File: src/rtl/config_frame_writer_pkg.sv
// Shared types and constants for the configuration frame writer.
package config_frame_writer_pkg;

   // Session parser states; SETUP/PULSE/HOLD frame the strobe around stable data
   typedef enum logic [2:0] {
      HUNT,
      ADDR,
      DATA,
      SETUP,
      PULSE,
      HOLD
   } cfwState_e;

   localparam logic [31:0] DefaultSyncWord = 32'hFAB0_FAB1;
   localparam int unsigned EndMarkerBit    = 31;
   localparam int unsigned FramesWrittenW  = 16;

endpackage

File: src/rtl/config_frame_writer.sv
// Configuration frame writer: parses a sync-framed bitstream of
// (address, data) word pairs and writes each frame with a one-hot strobe.
module config_frame_writer
   import config_frame_writer_pkg::*;
#(
   parameter int unsigned MaxFramesPerCol = 20,
   parameter int unsigned FrameBitsPerRow = 32,
   parameter logic [31:0] SyncWord        = DefaultSyncWord
) (
   input  logic                       CLK,
   input  logic                       reset,
   input  logic [FrameBitsPerRow-1:0] s_data,
   input  logic                       s_valid,
   output logic                       s_ready,
   output logic [FrameBitsPerRow-1:0] FrameData,
   output logic [MaxFramesPerCol-1:0] FrameStrobe,
   output logic                       busy,
   output logic                       err,
   output logic [FramesWrittenW-1:0]  frames_written
);

   localparam int unsigned IdxW = (MaxFramesPerCol > 1) ? $clog2(MaxFramesPerCol) : 1;
   localparam logic [FrameBitsPerRow-1:0] SyncFull = FrameBitsPerRow'(SyncWord);

   cfwState_e       state;
   cfwState_e       stateNext;
   logic [IdxW-1:0] frameIdx;
   logic            dropped;
   logic            accept;
   logic            isSync;
   logic            isEnd;
   logic [IdxW-1:0] addrIdx;
   logic            idxOutOfRange;

   // State register
   always_ff @(posedge CLK) begin
      if (reset) begin
         state <= HUNT;
      end else begin
         state <= stateNext;
      end
   end

   // Word decode and next-state selection; only handshaked words move the parser
   always_comb begin
      accept        = s_valid & s_ready;
      isSync        = (s_data == SyncFull);
      isEnd         = s_data[EndMarkerBit];
      addrIdx       = s_data[IdxW-1:0];
      idxOutOfRange = (32'(addrIdx) >= MaxFramesPerCol);
      stateNext     = state;
      case (state)
         HUNT: begin
            if (accept && isSync) stateNext = ADDR;
         end
         ADDR: begin
            if (accept) stateNext = isEnd ? HUNT : DATA;
         end
         DATA: begin
            if (accept) stateNext = dropped ? ADDR : SETUP;
         end
         SETUP:   stateNext = PULSE;
         PULSE:   stateNext = HOLD;
         HOLD:    stateNext = ADDR;
         default: stateNext = HUNT;
      endcase
   end

   // Registered outputs derived from the upcoming state, plus index/data capture
   always_ff @(posedge CLK) begin
      if (reset) begin
         s_ready        <= 1'b1;
         busy           <= 1'b0;
         err            <= 1'b0;
         FrameStrobe    <= '0;
         FrameData      <= '0;
         frames_written <= '0;
         frameIdx       <= '0;
         dropped        <= 1'b0;
      end else begin
         s_ready     <= (stateNext == HUNT) || (stateNext == ADDR) || (stateNext == DATA);
         busy        <= (stateNext != HUNT);
         FrameStrobe <= '0;
         if (stateNext == PULSE) begin
            FrameStrobe    <= MaxFramesPerCol'(1) << frameIdx;
            frames_written <= frames_written + FramesWrittenW'(1);
         end
         if ((state == ADDR) && accept && !isEnd) begin
            frameIdx <= addrIdx;
            dropped  <= idxOutOfRange;
            if (idxOutOfRange) err <= 1'b1;
         end
         if ((state == DATA) && accept) begin
            FrameData <= s_data;
         end
      end
   end

endmodule

File: config.mk
export PLATFORM = asap7
export DESIGN_NAME = config_frame_writer
export DESIGN_NICKNAME = d
export VERILOG_FILES = /design/src/rtl/config_frame_writer_pkg.sv /design/src/rtl/config_frame_writer.sv
export SDC_FILE = /design/constraint.sdc
export NUM_CORES = 1
export LEC_CHECK = 0
export ABC_AREA = 1
export BUFFER_PORTS_ARGS = -buffer_cell BUFx2_ASAP7_75t_R
export CAP_MARGIN = 20
export CORE_MARGIN = 3
export CORE_UTILIZATION = 58
export CORNER = BC
export DETAILED_ROUTE_END_ITERATION = 12
export GPL_TIMING_DRIVEN = 0
export HOLD_SLACK_MARGIN = 3.0
export PLACE_DENSITY_LB_ADDON = 0.08
export SYNTH_ARGS = -nofsm -noshare
export SYNTH_HDL_FRONTEND = slang
export SYNTH_SLANG_ARGS = --single-unit
File: constraint.sdc
# times in ps, capacitances in fF
create_clock -name CLK -period 430 [get_ports CLK]
set_input_delay 21.5 -clock CLK [delete_from_list [all_inputs] [get_ports CLK]]
set_output_delay 21.5 -clock CLK [all_outputs]
set_load 2 [all_outputs]
Word-level counts from Yosys, hierarchy flattened
Index checks and enable logic that the tools add are counted.

Bits in latches: 0. ROM bits: 0. Register bits: 80. Memories kept: 0. Memory bits (writable): 0. Output and inout port bits: 71.

Order comparisons: 1. Shifts and indexed selects: 1. Divide/modulo/power cells: 0. Reduce and logical (&&, ||, !) cells: 12. Equality and inequality tests: 9. Bitwise logic cells: 2. Add/subtract/negate cells: 1. $mul: 0. Mux-type cells: 6.

Operators by type and width (number): $eq 32x32->1 const B (1); $shl 1x5->20 const A (1); $pmux 3 s6 (1); $add 16x1->16 const B (1); $eq 3x2->1 const B (3); $eq 3x3->1 const B (3); $mux 3 (3); $eq 3x1->1 const B (2); $logic_not 3->1 (2); $ge 5x5->1 const B (1); $logic_and 1x1->1 (4); $mux 2 (2); $reduce_bool 3->1 (1); $logic_or 1x1->1 (2); $reduce_and 2->1 (1); $reduce_or 2->1 (1); $and 1x1->1 (1); $logic_not 1->1 (1); $not 1->1 (1).

Depth between registers and ports, before layout
Gate-level depths: netlist of the first run.

Depth in word-level cells: 7. Depth in mapped cells: 8. Mapped depth without buffers: 8.

Worst setup path after synthesis of the first run
Ideal clock, no wire load.

Path type: reg-to-reg. Start point: register state[0]. End point: register frames_written[15]. Cell stages (with the launch flop): 8. Setup slack: 250.2 ps. Path buffers: 0. Arrival: 164.4 ps. Cells stage by stage: DFFHQNx1 -> NOR2x2 -> NAND3x2 -> NOR2x2 -> NAND2x2 -> NOR3x2 -> AND2x4 -> NOR2x2.

Word-level cells in the longest chain between the ends: 3. Elaborated cells between the ends (all ways): 11. Those cells by class: eq/ne: 6; mux: 4; reduce/logical: 1.

RTL lines: start, declared (line config_frame_writer.sv:25) `cfwState_e state;`; start signal, assigned (line config_frame_writer.sv:40) `state <= stateNext;`; $eq 3x3->1, or another cell as far along (line config_frame_writer.sv:52) `case (state)`; $pmux 3 s6 * (line config_frame_writer.sv:52); $eq 3x3->1 * (line config_frame_writer.sv:84) `if (stateNext == PULSE) begin`; end signal, assigned (line config_frame_writer.sv:86) `frames_written <= frames_written + FramesWrittenW'(1);`; end, declared (line config_frame_writer.sv:19) `output logic [FramesWrittenW-1:0] frames_written`.

Every way passes the cells marked *; elsewhere a longest branch is shown, timed or not. A chain may end at the register's enable or synchronous reset.

Worst setup path after layout of the first run
Start point: register state[2]. End point: register FrameData[25].

Word-level cells in the longest chain between the ends: 2.

RTL lines: $eq 3x2->1 (line config_frame_writer.sv:93) `if ((state == DATA) && accept) begin`; $logic_and 1x1->1 (line config_frame_writer.sv:93); end signal, assigned (line config_frame_writer.sv:94) `FrameData <= s_data;`; end, declared (line config_frame_writer.sv:15) `output logic [FrameBitsPerRow-1:0] FrameData,`.

No other way between the ends.

==> metrics.csv, run 1 <==
stage,metric,value,unit
synth,synth top area cells,"DFFHQNx1, OA21x2, INVx1",
routing,WL per Instance,1.91,um
worst_setup_path,Max stage delay on crit path,64,ps
floorplanning,core area,83.2,um2
clock_tree,Sink Count,80,
synth,Syn Nets,442,
floorplanning,Die X,15.4,um
routing,Final ANT Viol Nets,0,
synth,largest family of logic cells by synthesized area,simple AND/OR/NAND/NOR gates,
cells_and_area,Fillers,382,
synth,top cell type's share of synthesized area,0.455,
cells_and_area,Final Core Density,0.820,
timing,skew final,4.64,ps
clock_tree,post-CTS resize count,0,
grt,GRT M3 Usage,0.116,
clock_tree,worst skew pair latency,51,ps
pwr,switching power,0.136,mW
floorplanning,Ports,106,
routing,vias per cell,6.12,
cells_and_area,Antenna Cells,0,
routing,DRT Pass-1 Iters,4,
grt,largest net degree at the start of global routing,17,
floorplanning,number of cell rows,33,
pwr,leak pwr,45.3,nW
pwr,sequential power share,0.519,
worst_setup_path,Critical Path RT,472,ps
floorplanning,area of the die,237,um2
grt,M2 Use GR,0.120,
clock_tree,CTS max path bufs,2,
timing,fin crit share,0.449,
worst_setup_path,CP Class,reg2reg,
clock_tree,CTS Buf Count,9,
cells_and_area,share of cells above drive strength 1,0.531,
worst_setup_path,worst-path maximum fanout,10,
timing,Max Fclk,5180,MHz
synth,Post-Synthesis Cells,407,
synth,Seq cells post-synth,80,
worst_setup_path,CP cell instances,INVx3 > NOR2x1 > NAND2x1 > NOR2x2 > BUFx2 > OA21x2 > OA21x2,
routing,DR DRC count,0,
synth,post-synthesis sequential area ratio,0.455,
pwr,Clock Power Share,0.413,
place,GP Congestion,0.528,
grt,vias in the first global route,3844,
place,Port Buffers,104,
grt,gr usage total,0.0621,
floorplanning,starting density of the core,0.616,
synth,cell taking the most area after synthesis,DFFHQNx1,
floorplanning,Die Y,15.4,um
synth,post-synthesis xor/xnor area fraction,0,
synth,syn avg cell area,0.126,um2
flow_run,maxcap violations,0,
pwr,Gate power share,0.069,
synth,post-synthesis cell type count,28,
grt,first-pass GRT wire length,1.93,mm
synth,Simple-Gate Fraction of Synth Area,0.239,
clock_tree,CTS tree,built,
routing,final WL,1.26,mm
pwr,worst-case vdd ir drop,3.47,mV
timing,Worst-Margin Slew,56.0,ps
timing,Final Hold Violating Endpoints,0,
synth,Adder-Cell Fraction of Synth Area,0,
worst_setup_path,most frequent CP cell,OA21x2,
timing,RSZ-0062 raised after global routing,false,
cells_and_area,area grow syn2layout,33.3,%
worst_setup_path,CP arrival,235,ps
clock_tree,Root Driver,BUFx2,
run_status,outcome,"complete, no violations",
worst_hold_path,Min-Delay Path Class,in2reg,
synth,Post-Syn Area,51.2,um2
timing,Relative slew margins,0.825,
worst_setup_path,critical path launch point type,flop,
grt,busiest metal layer after global routing,M2,
clock_tree,H-Tree Depth,3,
timing,hold_ws,7.52,ps
grt,M4 usage,0.0357,
synth,complex-gate fraction of the synthesized area,0.200,
worst_setup_path,Crit-path slowest cell,DFFHQNx1,
worst_setup_path,CP Capture Type,flop,
pwr,switching fraction of total power,0.253,
timing,fin crit period,193,ps
routing,via total after detailed routing,4036,
routing,drt first-iter violations,66,
cells_and_area,Final nets,623,
grt,GRT Residual Overflow,0,
timing,Final Slew Violations,0,
timing,setup TNS,0,ps
place,Post-DP HPWL,950,um
synth,warnings from Yosys,1,
timing,# setup viols final,0,
pwr,P_int,0.402,mW
pwr,Pwr Density,7870,nW/um2
clock_tree,Clock Pin Slew Worst Setup and Hold Paths,35,ps
[metal layers]
| metal | wire length (um) | share of wire |
|---|---|---|
| M5 | 103 | 0.082 |
| M7 | 0 | 0 |
| M4 | 148 | 0.12 |
| M6 | 0 | 0 |
| M2 | 441 | 0.35 |
| M3 | 564 | 0.45 |
[logic make-up (layout without fill, tap and decap cells)]
family | count (synthesis) | count (layout)
AND/OR/NAND/NOR | 119 | 119
buffers and inverters | 109 | 295
AO/OA/AOI/OAI | 99 | 99
flip-flops | 80 | 80
[repair_timing]
| item | in CTS | in global routing |
|---|---|---|
| hold buffers | 66 | 0 |
| setup buffers | 0 | 0 |
| endpoints found under the hold margin | 42 | 0 |
[cell usage after synthesis (all sizes together)]
cell type	n
OA211	1
BUF	15
INV	94
AOI21	4
OR4	1
OA21	78
AND4	18
NAND2	21
AND3	22
OR3	2
OR5	1
AOI211	1
AND2	21
NAND3	5
DFFHQN	80
OAI21	8
NOR2	23
NOR3	5
AO21	7
[per-stage QoR]
step	cells	cell area, um2	setup slack [ps]	power [mW]
after CTS	659	68.3	238	0.537
after global placement	577	60.7	240	0.313
after detailed placement	577	60.7	239	0.313
final	659	68.3	237	0.538
after global routing	659	68.3	230	0.546
after floorplan	407	51.2	250	0.301
[placed cells by master (no fill, tap or decap), drive strengths merged]
master,count
BUF,196
AOI211,1
AND3,22
AO21,7
OR5,1
NOR2,23
DFFHQN,80
OR3,2
AND2,21
NAND2,21
OR4,1
AOI21,4
OAI21,8
OA211,1
NOR3,5
CKINVDC,3
NAND3,5
INV,96
AND4,18
OA21,78
[flip-flops by register name, indices dropped and copies added (netlist names)]
name / cells
frameIdx: 5
frames_written: 16
dropped: 1
FrameData: 32
s_ready: 1
busy: 1
state: 3
FrameStrobe: 20
err: 1
[critical path: cells and delay by family (launching register included)]
kind | cells | cell delay (ps)
DFF | 1 | 64
AOI/OAI and AO/OA | 2 | 36
buffers and inverters | 2 | 42
and+or+nand+nor | 3 | 41
[layout make-up]
type                       count  area (um2)  share of cell area
buffer                        15        1.18              0.0173
inverter                      94        4.21              0.0617
timing repair buffer         170        12.4               0.181
multi-input combinational    218        22.5               0.330
sequential                    80        23.3               0.342
clock buffer                  11        1.53              0.0224
clock inverter                 5        1.21              0.0177
tap                           66        1.92              0.0282
[power by group through the flow]
stage | clock (mW) | sequential [mW] | combinational, mW
2_1_floorplan | 0 | 0.290 | 0.0110
3_3_place_gp | 0 | 0.290 | 0.0231
3_5_place_dp | 0 | 0.290 | 0.0233
4_1_cts | 0.222 | 0.279 | 0.0365
5_1_grt | 0.229 | 0.279 | 0.0384
6_report | 0.222 | 0.279 | 0.0370
[path summary, 6_finish.rpt]
check	from	to	slack [ps]	cells past startpoint
worst max register to register	state[2]	FrameData[25]	237	7
worst min register to register	frames_written[3]	frames_written[3]	41	1
worst max-delay path	state[2]	FrameData[25]	237	7
worst min-delay path	s_data[17]	FrameData[17]	8	4
Power figures use the tool's default switching activity.
==> inputs of run 2 (changes only) <==
CORE_UTILIZATION = 48   (was 58)
clock period = 160 ps   (was 430 ps; I/O delays follow)
==> metrics.csv, run 2 (synthesis gave the netlist of run 1 again) <==
stage,metric,value,unit,change
timing,setup TNS,-436,ps,-436 ps
grt,largest net degree at the start of global routing,16,,-1
clock_tree,Clock Pin Slew Worst Setup and Hold Paths,33,ps,about the same
grt,GRT Residual Overflow,0,,unchanged
floorplanning,area of the die,267,um2,+12%
clock_tree,Root Driver,BUFx2,,
floorplanning,starting density of the core,0.500,,-0.116
timing,Final Hold Violating Endpoints,0,,unchanged
timing,Final Slew Violations,0,,unchanged
worst_setup_path,Worst Reg2Reg Path Length in Cells,4,,-3
run_status,violations in the final reports,negative setup slack,,
routing,DRT Pass-1 Iters,4,,unchanged
worst_setup_path,CP arrival,211,ps,-24 ps
routing,via total after detailed routing,4149,,+2.8%
cells_and_area,Final nets,675,,+8.3%
cells_and_area,Largest regs,"FrameData (32), FrameStrobe (20), frames_written (16)",,
worst_setup_path,Crit. Startpoint,state[0],,
worst_setup_path,CP Buf/Inv Count,1,,-1
worst_setup_path,worst reg2reg path startpoint,state[0],,
cells_and_area,area grow syn2layout,41.7,%,
routing,final WL,1.32,mm,+5.2%
pwr,Pwr Density,18200,nW/um2,+130%
timing,Max Fclk,5820,MHz,+13%
cells_and_area,share of cells above drive strength 1,0.589,,+0.0579
place,GP Congestion,0.543,,+2.7%
cells_and_area,"Design Area, Final",72.6,um2,+6.3%
routing,drt first-iter violations,59,,-11%
place,Post-DP HPWL,958,um,+0.91%
worst_setup_path,CP Capture Type,flop,,
clock_tree,CTS tree,built,,
floorplanning,number of cell rows,37,,+12%
floorplanning,Die Y,16.3,um,+6.1%
place,placed cell areas,61.2,um2,+0.74%
floorplanning,Die X,16.3,um,+6.1%
routing,WL per Instance,1.84,um,-3.5%
worst_setup_path,R2R Path End,FrameStrobe[7],,
cells_and_area,"most common cell after layout, fill and taps aside",BUFx2,,
cells_and_area,most frequent cells in the layout,"BUFx2, INVx1, DFFHQNx1, OA21x2, AND3x1",,
worst_setup_path,worst-path maximum fanout,8,,-2
grt,vias in the first global route,4074,,+6.0%
timing,fin crit period,172,ps,-21.5 ps
worst_setup_path,critical path launch point type,flop,,
cells_and_area,Antenna Cells,0,,unchanged
grt,first-pass GRT wire length,2.02,mm,+4.7%
timing,# setup viols final,63,,+63
worst_setup_path,Critical Path End,FrameStrobe[7],,
worst_hold_path,Min-Delay Path Class,in2reg,,
routing,vias per cell,5.77,,-5.8%
timing,skew final,4.59,ps,-0.0424 ps
worst_setup_path,"Largest delay share family, worst path",simple AND/OR/NAND/NOR gates,,
timing,fin crit share,1.07,,+0.624
cells_and_area,max reg flops,32,,unchanged
flow_run,maxcap violations,0,,unchanged
place,Port Buffers,104,,unchanged
pwr,Pwr Total,1.32,mW,+150%
clock_tree,Sink Count,80,,unchanged
worst_setup_path,Max stage delay on crit path,56,ps,-7 ps
cells_and_area,Top reg by flops,FrameData,,
run_status,outcome,"finished, violations left",,
routing,DR DRC count,0,,unchanged
timing,hold_ws,7.54,ps,+0.0212 ps
clock_tree,CTS max path bufs,2,,unchanged
pwr,worst-case vdd ir drop,8.83,mV,+150%
floorplanning,Ports,106,,unchanged
worst_setup_path,CP Class,reg2reg,,
worst_setup_path,CP cell instances,BUFx3 > OR5x1 > NOR2x2 > AND4x1,,
worst_setup_path,WP depth,4,,-3
grt,gr usage total,0.0594,,-0.00276
routing,Final ANT Viol Nets,0,,unchanged
worst_setup_path,Crit-path slowest cell,DFFHQNx2,,
timing,RSZ-0062 raised after global routing,true,,
worst_setup_path,Critical Path RT,200,ps,-272 ps
clock_tree,worst skew pair latency,50,ps,about the same
timing,Worst-Margin Slew,51.4,ps,-4.61 ps
timing,Relative slew margins,0.839,,+0.0144
clock_tree,H-Tree Depth,3,,unchanged
pwr,leak pwr,50.7,nW,+12%
timing,final worst slack,-11.7,ps,-249 ps
worst_setup_path,internal reg-to-reg setup slack,-12,ps,-249 ps
clock_tree,CTS Buf Count,9,,unchanged
floorplanning,core area,102,um2,+23%
## run 2: cell count changes in the layout (fill, tap and decap cells not counted), sizes merged
cell and delta:
CKINVDC -3, INV +4, BUF +51
## run 2: worst min path at each step
stage / to / slack, ps / startpoint / depth (start not counted)
global placement: busy / 25 / reset / 2
finish: FrameData[17] / 8 / s_data[17] / 5
CTS: FrameData[17] / 5 / s_data[17] / 5
global route: FrameData[17] / 4 / s_data[17] / 5
detailed placement: busy / 24 / reset / 2
floorplan: FrameData[10] / 14 / s_data[10] / 1
## run 2: worst min-delay path: cells and delay by family
| kind | cells | cell delay [ps] |
|---|---|---|
| buffers and inverters | 4 | 48 |
| AOI/OAI and AO/OA | 1 | 15 |
## run 2: timing repair
| action | CTS | global route |
|---|---|---|
| resized for setup | 13 | 10 |
| hold endpoints to repair | 46 | 0 |
| hold buffers | 99 | 0 |
| setup buffers | 14 | 5 |
| pin swaps | 6 | 4 |
| endpoints found under the setup margin | 64 | 67 |
## run 2: routing by layer
metal	up-vias	wire length (um)	GRT usage
M7	-	0	0
M6	0	0	0
M5	0	114	0.0363
M4	76	131	0.0288
M3	196	581	0.110
M2	2123	497	0.117
M1	1754	-	-
## run 2: power by group
| group | leakage (nW) | total [mW] | internal [mW] | switching, mW |
|---|---|---|---|---|
| logic | 36.4 | 0.117 | 0.0665 | 0.0507 |
| registers | 13.3 | 0.749 | 0.749 | 0.0000000000159 |
| clock network | 1.13 | 0.454 | 0.153 | 0.302 |
| total | 50.7 | 1.32 | 0.968 | 0.352 |
## run 2: area by class of cell
class | instances | area (um2)
multi-input combinational | 218 | 23.1
fill | 568 | 29.9
timing repair buffer | 222 | 16.7
clock buffer | 10 | 0.889
tap | 74 | 2.16
inverter | 94 | 4.26
buffer | 15 | 1.53
sequential | 80 | 23.4
clock inverter | 6 | 0.627
## run 2: through the flow
step	util	cells	setup slack (ps)
after global placement	0.597	585	-22.4
final	0.708	719	-11.7
after global routing	0.708	719	-18.2
after CTS	0.699	714	-11.4
after floorplan	-	407	-12.5
after detailed placement	0.597	585	-24.1
==> inputs of run 3 (changes only) <==
CORE_UTILIZATION = 58   (was 48)
clock period = 210 ps   (was 160 ps; I/O delays follow)
==> metrics.csv, run 3 (synthesis gave the netlist of run 1 again) <==
stage,metric,value,unit,change
run_status,outcome,"complete, no violations",,
worst_setup_path,CP arrival,243,ps,+32 ps
worst_setup_path,WP depth,8,,+4
floorplanning,number of cell rows,33,,-11%
routing,vias per cell,6.19,,+7.2%
routing,via total after detailed routing,4282,,+3.2%
floorplanning,core area,83.2,um2,-19%
pwr,Pwr Density,15700,nW/um2,-14%
clock_tree,CTS Buf Count,9,,unchanged
clock_tree,Clock Pin Slew Worst Setup and Hold Paths,37,ps,+4 ps
timing,fin crit period,200,ps,+28.2 ps
floorplanning,Die X,15.4,um,-5.7%
timing,# setup viols final,0,,-100%
cells_and_area,Antenna Cells,0,,unchanged
floorplanning,area of the die,237,um2,-11%
timing,RSZ-0062 raised after global routing,false,,
clock_tree,H-Tree Depth,3,,unchanged
place,GP Congestion,0.528,,-2.7%
cells_and_area,most frequent cells in the layout,"BUFx2, INVx1, DFFHQNx1",,
routing,WL per Instance,1.99,um,+8.0%
worst_setup_path,most frequent CP cell,BUFx2,,
worst_setup_path,internal reg-to-reg setup slack,10,ps,+22 ps
routing,final WL,1.38,mm,+3.9%
cells_and_area,Final nets,656,,-2.8%
worst_hold_path,Min-Delay Path Class,in2reg,,
timing,Worst-Margin Slew,50.8,ps,-0.529 ps
grt,gr usage total,0.0679,,+0.00855
clock_tree,setup bufs post-CTS,0,,-14
worst_setup_path,Critical Path End,FrameData[27],,
grt,vias in the first global route,4097,,+0.56%
timing,Relative slew margins,0.841,,+0.00165
timing,setup TNS,0,ps,+436 ps
timing,fin crit share,0.952,,-0.121
cells_and_area,max reg flops,32,,unchanged
cells_and_area,Largest regs,"FrameData (32), FrameStrobe (20), frames_written (16)",,
place,Post-DP HPWL,950,um,-0.90%
grt,largest net degree at the start of global routing,17,,+1
cells_and_area,"most common cell after layout, fill and taps aside",BUFx2,,
worst_setup_path,CP Capture Type,flop,,
pwr,worst-case vdd ir drop,7.15,mV,-19%
worst_setup_path,critical path launch point type,flop,,
pwr,leak pwr,47.5,nW,-6.4%
worst_setup_path,CP cell instances,INVx3 > NOR2x1 > NAND2x1 > NOR2x2 > INVx2 > BUFx2 > OA21x2 > BUFx2,,
timing,Final Slew Violations,0,,unchanged
cells_and_area,Fillers,361,,-36%
cells_and_area,area grow syn2layout,38.0,%,
routing,DRT Pass-1 Iters,4,,unchanged
grt,GRT Residual Overflow,0,,unchanged
timing,skew final,4.54,ps,-0.0563 ps
cells_and_area,"Design Area, Final",70.7,um2,-2.6%
grt,first-pass GRT wire length,2.10,mm,+4.2%
worst_setup_path,worst reg2reg path startpoint,state[2],,
worst_setup_path,Critical Path RT,253,ps,+53 ps
cells_and_area,register area,23.3,um2,about the same
cells_and_area,share of cells above drive strength 1,0.558,,-0.0316
worst_setup_path,Crit-path slowest cell,DFFHQNx2,,
worst_setup_path,CP Class,reg2reg,,
clock_tree,CTS max path bufs,2,,unchanged
routing,drt first-iter violations,61,,+3.4%
worst_setup_path,"Largest delay share family, worst path",buffers and inverters,,
worst_setup_path,Worst Reg2Reg Path Length in Cells,8,,+4
floorplanning,starting density of the core,0.616,,+0.116
worst_setup_path,Max stage delay on crit path,60,ps,+4 ps
floorplanning,Ports,106,,unchanged
routing,DR DRC count,0,,unchanged
timing,Max Fclk,5000,MHz,-14%
worst_setup_path,worst-path maximum fanout,10,,+2
place,placed cell areas,60.7,um2,-0.74%
clock_tree,Root Driver,BUFx2,,
place,Port Buffers,104,,unchanged
clock_tree,worst skew pair latency,51,ps,about the same
worst_setup_path,CP Buf/Inv Count,4,,+3
cells_and_area,Top reg by flops,FrameData,,
timing,Final Hold Violating Endpoints,0,,unchanged
clock_tree,CTS tree,built,,
routing,Final ANT Viol Nets,0,,unchanged
worst_setup_path,Crit. Startpoint,state[2],,
flow_run,maxcap violations,0,,unchanged
floorplanning,Die Y,15.4,um,-5.7%
clock_tree,Sink Count,80,,unchanged
worst_setup_path,R2R Path End,FrameData[27],,
cells_and_area,footprint of the multi-input gates,22.5,um2,-2.4%
[run 3: per-stage QoR]
stage / utilization / hold WS [ps] / power [mW] / instances / setup slack (ps)
6_report: 0.850 / 8.74 / 1.11 / 692 / 10.1
4_1_cts: 0.848 / 3.61 / 1.10 / 691 / 6.85
3_3_place_gp: 0.730 / 26.8 / 0.640 / 577 / 20.2
2_1_floorplan: - / 16.1 / 0.616 / 407 / 30.2
5_1_grt: 0.850 / 6.75 / 1.12 / 692 / 2.82
3_5_place_dp: 0.730 / 27.0 / 0.641 / 577 / 18.9
[run 3: worst min-delay path by stage]
stage	from	end	slack (ps)	depth (start not counted)
finish	s_data[16]	FrameData[16]	9	5
detailed placement	reset	busy	27	2
floorplan	s_data[10]	FrameData[10]	16	1
global placement	reset	busy	27	2
global route	s_data[22]	FrameData[22]	7	5
CTS	s_data[4]	FrameData[4]	4	4
[run 3: metal layers]
metal	wire [um]	share of wire	global-route usage	vias to the layer above
M6	0	0	0	0
M4	162	0.12	0.0349	66
M7	0	0	0	-
M3	654	0.48	0.135	265
M5	106	0.077	0.0341	0
M1	-	-	-	1717
M2	453	0.33	0.128	2234
[run 3: area by class of cell]
cell class / count / share of cell area
inverter: 94 / 0.0596
timing repair buffer: 203 / 0.209
clock buffer: 11 / 0.0216
tap: 66 / 0.0272
clock inverter: 5 / 0.0171
buffer: 15 / 0.0167
sequential: 80 / 0.330
multi-input combinational: 218 / 0.318
[run 3: where the power goes]
part	leakage (nW)	internal (mW)	total, mW	switching, mW
clock network	1.79	0.212	0.459	0.248
logic	32.5	0.0415	0.0778	0.0362
registers	13.2	0.571	0.571	0.0000000000133
[run 3: repair_timing]
item / 4_1_cts / 5_1_grt
endpoints found under the hold margin: 46 / 3
gates resized for setup: 0 / 1
hold buffers: 98 / 1
setup endpoints to repair: 0 / 19
[run 3: worst register-to-register path: stages, from the launching register on]
cell and delay [ps]:
DFFHQNx2 60, INVx3 15, NOR2x1 11, NAND2x1 15, NOR2x2 19, INVx2 13
BUFx2 25, OA21x2 23, BUFx2 13
